`src/rtl/hazard_controller_pkg.sv`:
```
`default_nettype none
// ============================================================================
//  Module      : hazard_controller_pkg
//  Description : Shared pipeline definitions. This package holds the register
//                file constants, the hazard-controller state encodings and the
//                default memory watchdog limit.
//  Revision    : 1.0 - initial release
// ============================================================================
package hazard_controller_pkg;

    // Architectural register x0 is hard-wired to zero and is never a real producer
    localparam logic [4:0] c_reg_x0 = 5'd0;

    // Default number of MEM_WAIT cycles before the watchdog trips
    localparam int c_mem_timeout_default = 255;

    // Hazard controller states
    typedef enum logic [1:0] {
        ST_RUN      = 2'd0,
        ST_MEM_WAIT = 2'd1,
        ST_BR_FLUSH = 2'd2
    } hz_state_t;

    // True when an ID source operand is read and names the EX destination
    function automatic logic src_match(input logic [4:0] src_addr,
                                       input logic       src_valid,
                                       input logic [4:0] dst_addr);
        return src_valid && (src_addr == dst_addr);
    endfunction

endpackage : hazard_controller_pkg
`default_nettype wire

```
`src/rtl/hazard_controller_sat_counter.sv`:
```
`default_nettype none
// ============================================================================
//  Module      : sat_counter
//  Description : Saturating up-counter. The counter adds one per cycle while
//                inc is high and holds at all-ones. clear zeroes it
//                synchronously.
//  Ports       : clk, rst (async, active-high), clear, inc -> count[WIDTH-1:0]
//  Revision    : 1.0 - initial release
// ============================================================================
module sat_counter #(
    parameter int WIDTH = 16
) (
    input  logic             clk,
    input  logic             rst,
    input  logic             clear,
    input  logic             inc,
    output logic [WIDTH-1:0] count
);

    logic [WIDTH-1:0] r_count;

    always_ff @(posedge clk or posedge rst) begin
        if (rst) begin
            r_count <= '0;
        end else if (clear) begin
            r_count <= '0;
        end else if (inc && (r_count != '1)) begin
            r_count <= r_count + WIDTH'(1);
        end
    end

    assign count = r_count;

endmodule : sat_counter
`default_nettype wire

```
`src/rtl/hazard_controller.sv`:
```
`default_nettype none
// ============================================================================
//  Module      : hazard_controller
//  Description : Pipeline hazard control. The block resolves memory stalls,
//                taken-branch flushes and load-use interlocks with a fixed
//                priority of mem_block > branch > load_use. It also runs a
//                sticky memory watchdog and keeps saturating stall and flush
//                counters.
//  Ports       : in  - clk, rst, rs1/rs2 addr+valid (ID), rd_addr_ex,
//                      rd_valid_ex, is_load_ex, branch_taken_ex,
//                      dmem_req_mem, dmem_ready
//                out - stall_if/id/ex/mem, flush_id/ex, bubble_ex,
//                      mem_timeout, stall_count[31:0], flush_count[15:0]
//  Revision    : 1.0 - initial release
// ============================================================================
module hazard_controller
    import hazard_controller_pkg::*;
#(
    parameter int MEM_TIMEOUT = c_mem_timeout_default
) (
    input  logic        clk,
    input  logic        rst,
    input  logic [4:0]  rs1_addr_id,
    input  logic [4:0]  rs2_addr_id,
    input  logic        rs1_valid_id,
    input  logic        rs2_valid_id,
    input  logic [4:0]  rd_addr_ex,
    input  logic        rd_valid_ex,
    input  logic        is_load_ex,
    input  logic        branch_taken_ex,
    input  logic        dmem_req_mem,
    input  logic        dmem_ready,
    output logic        stall_if,
    output logic        stall_id,
    output logic        stall_ex,
    output logic        stall_mem,
    output logic        flush_id,
    output logic        flush_ex,
    output logic        bubble_ex,
    output logic        mem_timeout,
    output logic [31:0] stall_count,
    output logic [15:0] flush_count
);

    localparam logic [7:0] c_timeout_limit = 8'(MEM_TIMEOUT);

    hz_state_t  r_state;
    hz_state_t  w_state_next;
    logic       r_branch_pending;
    logic       w_branch_pending_next;
    logic [7:0] r_wd_count;
    logic [7:0] w_wd_inc;
    logic       r_mem_timeout;

    logic w_mem_block;
    logic w_load_use;
    logic w_branch;

    logic w_stall_if;
    logic w_stall_id;
    logic w_stall_ex;
    logic w_stall_mem;
    logic w_flush_id;
    logic w_flush_ex;
    logic w_bubble_ex;

    assign w_mem_block = dmem_req_mem && !dmem_ready;
    assign w_load_use  = rd_valid_ex && is_load_ex && (rd_addr_ex != c_reg_x0) &&
                         (src_match(rs1_addr_id, rs1_valid_id, rd_addr_ex) ||
                          src_match(rs2_addr_id, rs2_valid_id, rd_addr_ex));
    // A redirect is needed for a live branch or for one that was held back by a stall
    assign w_branch    = branch_taken_ex || r_branch_pending;

    // ------------------------------------------------------------------------
    // State register
    // ------------------------------------------------------------------------
    always_ff @(posedge clk or posedge rst) begin
        if (rst) begin
            r_state          <= ST_RUN;
            r_branch_pending <= 1'b0;
        end else begin
            r_state          <= w_state_next;
            r_branch_pending <= w_branch_pending_next;
        end
    end

    // ------------------------------------------------------------------------
    // Next state and control outputs
    // ------------------------------------------------------------------------
    always_comb begin
        w_state_next          = ST_RUN;
        w_branch_pending_next = 1'b0;
        w_stall_if            = 1'b0;
        w_stall_id            = 1'b0;
        w_stall_ex            = 1'b0;
        w_stall_mem           = 1'b0;
        w_flush_id            = 1'b0;
        w_flush_ex            = 1'b0;
        w_bubble_ex           = 1'b0;

        if (w_mem_block) begin
            // The whole pipe freezes. A redirect arriving now is remembered and
            // is serviced after the memory releases.
            w_stall_if            = 1'b1;
            w_stall_id            = 1'b1;
            w_stall_ex            = 1'b1;
            w_stall_mem           = 1'b1;
            w_state_next          = ST_MEM_WAIT;
            w_branch_pending_next = r_branch_pending || branch_taken_ex;
        end else begin
            case (r_state)
                ST_MEM_WAIT: begin
                    // Release cycle: the stalls simply drop. Any redirect
                    // collected during the wait is serviced in BR_FLUSH.
                    w_state_next = w_branch ? ST_BR_FLUSH : ST_RUN;
                end
                ST_BR_FLUSH: begin
                    if (w_branch) begin
                        w_flush_id   = 1'b1;
                        w_flush_ex   = 1'b1;
                        w_state_next = ST_BR_FLUSH;
                    end else begin
                        // Discard the single wrong-path fetch now sitting in ID
                        w_flush_id   = 1'b1;
                        w_state_next = ST_RUN;
                    end
                end
                default: begin
                    if (w_branch) begin
                        w_flush_id   = 1'b1;
                        w_flush_ex   = 1'b1;
                        w_state_next = ST_BR_FLUSH;
                    end else if (w_load_use) begin
                        w_stall_if  = 1'b1;
                        w_stall_id  = 1'b1;
                        w_bubble_ex = 1'b1;
                    end
                end
            endcase
        end
    end

    // Reset masks every control output so the pipe sees no requests while held
    assign stall_if  = w_stall_if  && !rst;
    assign stall_id  = w_stall_id  && !rst;
    assign stall_ex  = w_stall_ex  && !rst;
    assign stall_mem = w_stall_mem && !rst;
    assign flush_id  = w_flush_id  && !rst;
    assign flush_ex  = w_flush_ex  && !rst;
    assign bubble_ex = w_bubble_ex && !rst;

    // ------------------------------------------------------------------------
    // Memory watchdog. The counter holds the number of consecutive cycles spent
    // in MEM_WAIT, counting the current one. It trips when that reaches the limit.
    // ------------------------------------------------------------------------
    assign w_wd_inc = (r_wd_count == 8'hFF) ? 8'hFF : (r_wd_count + 8'd1);

    always_ff @(posedge clk or posedge rst) begin
        if (rst) begin
            r_wd_count    <= 8'd0;
            r_mem_timeout <= 1'b0;
        end else if (w_state_next == ST_MEM_WAIT) begin
            r_wd_count <= w_wd_inc;
            if (w_wd_inc >= c_timeout_limit) begin
                r_mem_timeout <= 1'b1;
            end
        end else begin
            r_wd_count <= 8'd0;
        end
    end

    assign mem_timeout = r_mem_timeout;

    // ------------------------------------------------------------------------
    // Performance counters
    // ------------------------------------------------------------------------
    sat_counter #(
        .WIDTH (32)
    ) u_stall_counter (
        .clk   (clk),
        .rst   (rst),
        .clear (1'b0),
        .inc   (stall_if),
        .count (stall_count)
    );

    sat_counter #(
        .WIDTH (16)
    ) u_flush_counter (
        .clk   (clk),
        .rst   (rst),
        .clear (1'b0),
        .inc   (flush_id),
        .count (flush_count)
    );

endmodule : hazard_controller
`default_nettype wire

```
`config.mk`:
```
export PLATFORM = asap7
export DESIGN_NAME = hazard_controller
export DESIGN_NICKNAME = d
export VERILOG_FILES = /design/src/rtl/hazard_controller_pkg.sv /design/src/rtl/hazard_controller_sat_counter.sv /design/src/rtl/hazard_controller.sv
export SDC_FILE = /design/constraint.sdc
export NUM_CORES = 1
export LEC_CHECK = 0
export BUFFER_PORTS_ARGS = -buffer_cell BUFx2_ASAP7_75t_R
export CAP_MARGIN = 5
export CELL_PAD_IN_SITES_DETAIL_PLACEMENT = 0
export CELL_PAD_IN_SITES_GLOBAL_PLACEMENT = 1
export CORE_MARGIN = 1
export CORE_UTILIZATION = 27
export CORNER = WC
export CTS_CLUSTER_SIZE = 30
export DETAILED_ROUTE_END_ITERATION = 16
export HOLD_SLACK_MARGIN = 15.0
export PLACE_DENSITY = 0.61
export SYNTH_ARGS = -nofsm -noshare
export SYNTH_HDL_FRONTEND = slang
export SYNTH_SLANG_ARGS = --single-unit
```
`constraint.sdc`:
```
# times in ps, capacitances in fF
create_clock -name clk -period 1150 [get_ports clk]
set_input_delay 230 -clock clk [delete_from_list [all_inputs] [get_ports clk]]
set_output_delay 230 -clock clk [all_outputs]
set_load 1 [all_outputs]
```
==> results of run 1 <==
==> critical path: stages <==
cell and delay, ps:
BUFx2 29, INVx3 67, AND4x1 74, AO21x1 55, BUFx2 43
==> sequential cells by signal, summed over array words and instances (netlist names) <==
| signal | count |
|---|---|
| r_wd_count | 8 |
| r_branch_pending | 1 |
| r_state | 2 |
| u_stall_counter.count | 32 |
| mem_timeout | 1 |
| u_flush_counter.count | 16 |
==> how the worst max path moves through the flow <==
stage | slack (ps) | end
2_1_floorplan | 167 | stall_if
3_3_place_gp | 413 | stall_if
3_5_place_dp | 406 | stall_if
4_1_cts | 406 | stall_if
5_1_grt | 390 | stall_if
6_report | 412 | stall_if
==> layer usage <==
metal	up-vias	track usage (%)
M1	1198	-
M2	1699	11.03
M3	136	9.407
M4	48	2.886
M5	0	1.841
M6	0	0
M7	-	0
==> cell type report <==
type / instances / area, um^2 / share of cell area [%]
repair buffers: 80 / 5.832 / 9.864
clock buffers: 13 / 1.443 / 2.441
clock inverters: 3 / 0.2333 / 0.3946
tie cells: 60 / 2.624 / 4.439
well taps: 96 / 2.799 / 4.735
multi-input cells: 177 / 20.83 / 35.24
inverters: 59 / 2.610 / 4.414
flip-flops and latches: 60 / 22.74 / 38.47
==> synthesized netlist by cell type <==
master / count / area share (%)
AND2x2: 14 / 2.6
AND3x1: 3 / 0.55
AND4x1: 4 / 0.86
AO21x1: 3 / 0.55
AO32x1: 1 / 0.25
AOI211x1: 1 / 0.37
AOI21x1: 3 / 0.74
BUFx2: 8 / 1.2
BUFx6f: 4 / 1.2
DFFASRHQNx1: 60 / 48
INVx1: 59 / 5.4
NAND2x1: 5 / 0.92
NAND2x2: 1 / 0.31
NOR2x1: 6 / 1.1
OA211x2: 3 / 0.74
OA21x2: 7 / 1.5
OA31x2: 1 / 0.46
OAI21x1: 12 / 3.0
OR2x2: 7 / 1.3
OR2x6: 1 / 0.37
OR3x1: 29 / 5.4
OR4x1: 14 / 3.0
OR4x2: 7 / 1.7
OR5x1: 5 / 1.2
OR5x2: 2 / 0.55
TIEHIx1: 1 / 0.092
XNOR2x1: 9 / 3.3
XNOR2x2: 37 / 13
XOR2x2: 2 / 0.68
==> where the power goes <==
part | leakage [nW] | switching [mW] | internal (mW)
logic | 457 | 0.0119 | 0.0144
registers | 132 | 0.00542 | 0.0417
clock network | 27.8 | 0.0173 | 0.0183
total | 616 | 0.0347 | 0.0744
==> metrics by stage <==
step,cells,area [um^2]
after floorplan,368,49.95
after global placement,532,57.45
after detailed placement,532,57.45
after CTS,548,59.12
after global routing,548,59.12
final,548,59.12
==> cell families after synthesis <==
logic type | after synthesis
flops | 60
buf+inv | 71
other cells | 1
xor+xnor | 48
simple gates | 98
compound gates | 31
==> results by group, run 1 <==
Clock tree
  • CTS root buffer: BUFx4
  • Post-cts resize count: 0
  • Clk sinks: 60
  • CTS Buf Count: 9
  • Worst skew pair latency: 90 ps
  • Clock Tree Buf Depth: 2
  • Clk pin slew, worst setup/hold paths: 30 ps
  • H-Tree Depth: 3
  • Postcts setup bufs: 0
  • CTS hold repair buffers: 0
  • TritonCTS clock tree: built

Route
  • Routed WL: 913 um
  • M3 WL: 429 um
  • M4 WL post-DR: 90 um
  • WL M2: 359 um
  • WL per Instance: 1.666 um
  • Detailed-route via count: 3081
  • Routed Antenna Nets: 0
  • Highest metal used: M5
  • Vias/cell: 5.622
  • Number of remaining DRC errors: 0
  • DRT Pass-1 Iters: 2
  • DRT iter0 DRCs: 56

Yosys
  • Post-synthesis register bit count: 60
  • Simple-gate portion of the synthesized area: 19.88%
  • Warnings from Yosys: 1
  • Yosys cell types: 29
  • Synthesized cell area: 47.37 um^2
  • XOR/XNOR Fraction of Synth Area: 16.53%
  • Largest family of logic cells by synthesized area: simple AND/OR/NAND/NOR gates
  • Avg Inst Size Synth: 0.1533 um^2
  • Adder-Cell Fraction of Synth Area: 0%
  • Seq/Total Area, Yosys: 48.01%
  • Post-synthesis compound-gate area fraction: 7.572%
  • Mapped Cells: 309

Pwr
  • Max IR drop VDD: 0.0005157 V
  • PwrDens: 1855 mW/mm^2
  • Total chip power: 0.1097 mW
  • P_leak: 616.4 nW

Layout
  • Filler cell count: 846
  • Most frequent cells in the layout: BUFx2 (82), DFFASRHQNx1 (60), TIEHIx1 (60), INVx1 (58), XNOR2x2 (37)
  • Share of cells above drive strength 1: 39.60%
  • Ant diodes: 0
  • Most common cell after layout, fill and taps aside: BUFx2
  • Area Overhead vs Synth: 24.81%
  • Finished Core Util: 34.62%
  • Nets: 471

Status
  • Status: finished, final reports clean

Floorplanning
  • Core area: 170.8 um^2
  • Die Area: 232.4 um^2
  • Die Y: 15.25 um
  • I/O Pins: 80
  • Initial Utilization: 27.74%
  • Die X: 15.25 um
  • Cell Rows: 48

Worst hold path
  • Hold Startpoint: u_stall_counter.count[31]
  • Hold path cells: 1
  • Worst min path class: register to register
  • Hold Path Sink: u_stall_counter.count[31]

STA
  • WHS: 86.39 ps
  • Slew Viols, Final: 0
  • Max Fclk: 1356 MHz
  • Tmin final: 737.7 ps
  • Setup TNS: 0 ps
  • Fin crit share: 64.15%
  • Hold Fails Final Rpt: 0
  • RSZ-0062 raised after global routing: no
  • PnR worst setup slack: 412.3 ps
  • Max-slew headroom: 33.55%
  • Clk_skew: 5.908 ps
  • Final Setup Violations: 0
  • Least-Margin Pin Slew: 212.6 ps

GRT
  • Vias in the first global route: 3034
  • Largest net degree at the start of global routing: 35
  • First-pass GRT wire length: 1502 um
  • GR Util All Layers: 5.095%
  • GRT Residual Overflow: 0

Critical path
  • Critical path class: primary input to primary output
  • CP Data Required Time: 920 ps
  • CP Max Fanout: 34
  • Worst Path Arrival: 508 ps
  • Reg2reg start: u_stall_counter.count[1]
  • R2r setup slk: 421 ps
  • Critical Path End Type: primary output
  • CP startpoint: rst
  • Reg2reg end: u_stall_counter.count[28]
  • FF-to-FF path depth: 7
  • CP startpoint kind: primary input

Placement
  • Post-DP HPWL: 705.7 um
  • Pre-CTS setup slack: 405.8 ps
  • Placer Congestion: 0.5510
  • IO Port Bufs: 79

Flow run
  • Maximum Capacitance Violations: 0
(Power assumes the default switching activity.)
==> run 2, diff against run 1 <==
Clock period 1150 ps to 720 ps, I/O delays scaled along.
==> results by group, run 2 (synthesized netlist as in run 1, its figures left out) <==
STA
  • Fin crit share: 89.16%
  • Least-Margin Pin Slew: 217.0 ps
  • Clk_skew: 5.233 ps
  • WHS: 61.14 ps
  • Slew Viols, Final: 0
  • Final Setup Violations: 0
  • Setup TNS: 0 ps
  • Tmin final: 642.0 ps
  • PnR worst setup slack: 78.03 ps
  • Max Fclk: 1558 MHz
  • Hold Fails Final Rpt: 0
  • Max-slew headroom: 32.19%
  • RSZ-0062 raised after global routing: no

Critical path
  • CP startpoint: u_stall_counter.count[8]
  • Critical path class: register to register
  • Reg2reg start: u_stall_counter.count[8]
  • Critical Path End Type: register
  • Worst Path Arrival: 703 ps
  • CP startpoint kind: register
  • FF-to-FF path depth: 8
  • CP Data Required Time: 781 ps
  • CP Max Fanout: 30

Route
  • Routed WL: 906 um
  • M3 WL: 409 um
  • WL M2: 363 um
  • Number of remaining DRC errors: 0
  • Routed Antenna Nets: 0
  • Highest metal used: M5
  • DRT iter0 DRCs: 77
  • WL per Instance: 1.638 um
  • Detailed-route via count: 3127
  • DRT Pass-1 Iters: 3
  • Vias/cell: 5.655
  • M4 WL post-DR: 98 um

Clock tree
  • TritonCTS clock tree: built
  • Post-cts resize count: 0
  • Clk sinks: 60
  • H-Tree Depth: 3
  • Clock Tree Buf Depth: 2
  • CTS root buffer: BUFx4
  • Postcts setup bufs: 0
  • Worst skew pair latency: 90 ps
  • CTS Buf Count: 9
  • CTS hold repair buffers: 0
  • Clk pin slew, worst setup/hold paths: 30 ps

GRT
  • Vias in the first global route: 3035
  • GRT Residual Overflow: 0
  • GR Util All Layers: 5.049%
  • Largest net degree at the start of global routing: 32
  • First-pass GRT wire length: 1479 um

Layout
  • Final Cell Area: 59.78 um^2
  • Final Non-Filler Cells: 553
  • Number of flip-flops under the largest register name: 32
  • Ant diodes: 0
  • Most frequent cells in the layout: BUFx2 (87), DFFASRHQNx1 (60), TIEHIx1 (60), INVx1 (58), XNOR2x2 (37)
  • Nets: 477
  • Most common cell after layout, fill and taps aside: BUFx2
  • Finished Core Util: 35.01%
  • Share of cells above drive strength 1: 40.26%
  • Area Overhead vs Synth: 26.19%

Pwr
  • Max IR drop VDD: 0.0006805 V
  • PwrDens: 3056 mW/mm^2
  • Total chip power: 0.1827 mW
  • P_leak: 630.4 nW

Placement
  • Post-DP HPWL: 706.4 um
  • Area of placed instances: 57.88 um^2
  • IO Port Bufs: 79
  • Placer Congestion: 0.5521
  • Dpl cells: 538
  • Pre-CTS setup slack: 85.60 ps

Worst hold path
  • Worst min path class: primary input to asynchronous set/reset pin

Floorplanning
  • Initial Utilization: 27.74%
  • Cell Rows: 48
  • Core area: 170.8 um^2
  • Die Area: 232.4 um^2
  • I/O Pins: 80
  • Die X: 15.25 um
  • Die Y: 15.25 um

Flow run
  • Maximum Capacitance Violations: 0

Status
  • Status: finished, final reports clean
run 2: changes by cell type in the layout (fill, tap and decap cells not counted), sizes merged:
cell and change:
BUF +8, INV -3
run 2: per-layer routing:
layer / GRT usage, % / vias to the layer above
M6: 0 / 0
M7: 0 / -
M5: 2.198 / 0
M3: 9.103 / 143
M4: 2.731 / 46
M2: 10.98 / 1726
M1: - / 1212
run 2: cell type report:
type,instances,area [um^2]
well taps,96,2.799
fillers,875,111.0
multi-input cells,177,20.83
flip-flops and latches,60,22.74
tie cells,60,2.624
repair buffers,86,6.269
inverters,59,2.610
clock buffers,15,1.895
run 2: final timing paths:
check	end	slack, ps
worst min-delay path	r_state[0]	61
max in group asynchronous	u_stall_counter.count[17]	514
worst max register to register	u_stall_counter.count[30]	78
worst min register to register	u_flush_counter.count[15]	86
min in group clk	u_flush_counter.count[15]	86
worst max-delay path	u_stall_counter.count[30]	78
run 2: critical path, cell delays in order, from the launching register on:
cell and delay (ps):
DFFASRHQNx1 108, OR4x2 83, OR4x1 76, OR3x1 54, OR4x2 73, NAND2x2 85
BUFx2 65, OR3x1 29, XNOR2x2 33
run 2: report_power, final:
| group | internal (mW) | total, mW | leakage (nW) | switching (mW) |
|---|---|---|---|---|
| Combinational | 0.0236 | 0.0442 | 465 | 0.0201 |
| Clock | 0.0376 | 0.0641 | 33.2 | 0.0265 |
| Sequential | 0.0666 | 0.0744 | 132 | 0.00766 |
| Total | 0.128 | 0.183 | 630 | 0.0543 |
==> run 3, diff against run 2 <==
Settings changed: MAX_ROUTING_LAYER set to M5.
==> results by group, run 3 (synthesized netlist as in run 1, its figures left out) <==
Route
  • WL per Instance: 1.644 um
  • WL M2: 373 um
  • Number of remaining DRC errors: 0
  • M4 WL post-DR: 95 um
  • DRT Pass-1 Iters: 4
  • M3 WL: 403 um
  • Routed WL: 904 um
  • Vias/cell: 5.616
  • Routed Antenna Nets: 0
  • Detailed-route via count: 3089
  • DRT iter0 DRCs: 38

Worst hold path
  • Worst min path class: primary input to asynchronous set/reset pin

Floorplanning
  • Core area: 170.8 um^2
  • Die X: 15.25 um
  • Initial Utilization: 27.74%
  • Die Area: 232.4 um^2
  • I/O Pins: 80
  • Cell Rows: 48
  • Die Y: 15.25 um

Critical path
  • Critical-path cell list: OR4x2, OR4x1, OR3x1, OR4x2, NAND2x2, OR5x2, XNOR2x2
  • CP startpoint: u_stall_counter.count[8]
  • R2r setup slk: 57 ps
  • Critical path class: register to register
  • FF-to-FF path depth: 7
  • Crit path largest cell delay: 107 ps
  • Critical Path Slowest Stage Cell: DFFASRHQNx1
  • CP Max Fanout: 32
  • Worst Path Arrival: 723 ps
  • CP startpoint kind: register
  • CP Data Required Time: 780 ps
  • Critical Path End Type: register
  • Most frequent CP cell: OR4x2
  • Reg2reg end: u_stall_counter.count[21]
  • Reg2reg start: u_stall_counter.count[8]

Clock tree
  • Clk sinks: 60
  • Clock Tree Buf Depth: 2
  • CTS root buffer: BUFx4
  • Clk pin slew, worst setup/hold paths: 31 ps
  • Worst skew pair latency: 90 ps
  • Postcts setup bufs: 0
  • CTS Buf Count: 9
  • H-Tree Depth: 3
  • CTS hold repair buffers: 0
  • Post-cts resize count: 0
  • TritonCTS clock tree: built

STA
  • Max Fclk: 1508 MHz
  • Slew Viols, Final: 0
  • Hold Fails Final Rpt: 0
  • Max-slew headroom: 27.82%
  • Tmin final: 663.3 ps
  • Least-Margin Pin Slew: 231.0 ps
  • WHS: 61.47 ps
  • Fin crit share: 92.12%
  • Clk_skew: 6.121 ps
  • Final Setup Violations: 0
  • RSZ-0062 raised after global routing: no
  • Setup TNS: 0 ps

Layout
  • Number of flip-flops under the largest register name: 32
  • Area Overhead vs Synth: 25.67%
  • Final Non-Filler Cells: 550
  • Ant diodes: 0
  • Most frequent cells in the layout: BUFx2 (83), DFFASRHQNx1 (60), TIEHIx1 (60), INVx1 (58), XNOR2x2 (37)
  • Share of cells above drive strength 1: 39.87%
  • Nets: 474
  • Filler cell count: 826
  • Finished Core Util: 34.86%
  • Most common cell after layout, fill and taps aside: BUFx2

Status
  • Status: finished, final reports clean

Placement
  • Dpl cells: 535
  • Post-DP HPWL: 707.4 um
  • Placer Congestion: 0.5887
  • IO Port Bufs: 79

GRT
  • Vias in the first global route: 3002
  • Largest net degree at the start of global routing: 34
  • First-pass GRT wire length: 1460 um
  • GR Util All Layers: 6.502%
  • GRT Residual Overflow: 0

Pwr
  • Max IR drop VDD: 0.0009195 V
  • P_leak: 626.6 nW
  • PwrDens: 3048 mW/mm^2

Flow run
  • Maximum Capacitance Violations: 0
==> run 3: cell count changes in the layout (fill, tap and decap cells not counted), sizes merged <==
cell / before / now
BUF: 101 / 96
INV: 59 / 61
==> run 3: how the worst max path moves through the flow <==
stage                     cells after the start                        end
final                                         7  u_stall_counter.count[21]
after CTS                                     7  u_stall_counter.count[21]
after detailed placement                      7  u_stall_counter.count[28]
after global routing                          7  u_stall_counter.count[21]
after global placement                        7  u_stall_counter.count[28]
after floorplan                               8  u_stall_counter.count[20]
==> run 3: worst max-delay path: cells and delay by family (launching register included) <==
family | cells | cell delay (ps)
simple gates | 6 | 490
flops | 1 | 107
xor+xnor | 1 | 34
==> run 3: metrics by stage <==
step / power, mW / setup slack (ps) / instance area, um^2
finish: 0.1814 / 56.71 / 59.53
global route: 0.1898 / 31.61 / 59.53
CTS: 0.1842 / 51.43 / 59.53
detailed placement: 0.1203 / 55.85 / 57.66
global placement: 0.1198 / 63.89 / 57.66
floorplan: 0.1053 / 61.68 / 49.97
==> run 3: area by class of cell <==
class | instances | area, um^2 | share of cell area (%)
repair buffers | 83 | 6.051 | 10.16
well taps | 96 | 2.799 | 4.702
clock buffers | 13 | 1.706 | 2.866
tie cells | 60 | 2.624 | 4.409
clock inverters | 2 | 0.1604 | 0.2694
flip-flops and latches | 60 | 22.74 | 38.21
multi-input cells | 177 | 20.83 | 35.00
inverters | 59 | 2.610 | 4.384
==> run 3: routing by layer <==
metal	share of wire [%]	global-route usage [%]	vias to the layer above
M7	0	-	-
M6	0	-	0
M5	3.5	1.877	0
M4	11	2.576	49
M3	45	8.839	152
M2	41	11.44	1684
M1	-	-	1204
==> run 3: where the power goes <==
group | internal [mW] | total [mW] | switching, mW
sequential | 0.0665 | 0.0750 | 0.00832
combinational | 0.0231 | 0.0427 | 0.0192
clock | 0.0358 | 0.0637 | 0.0279
total | 0.125 | 0.181 | 0.0554
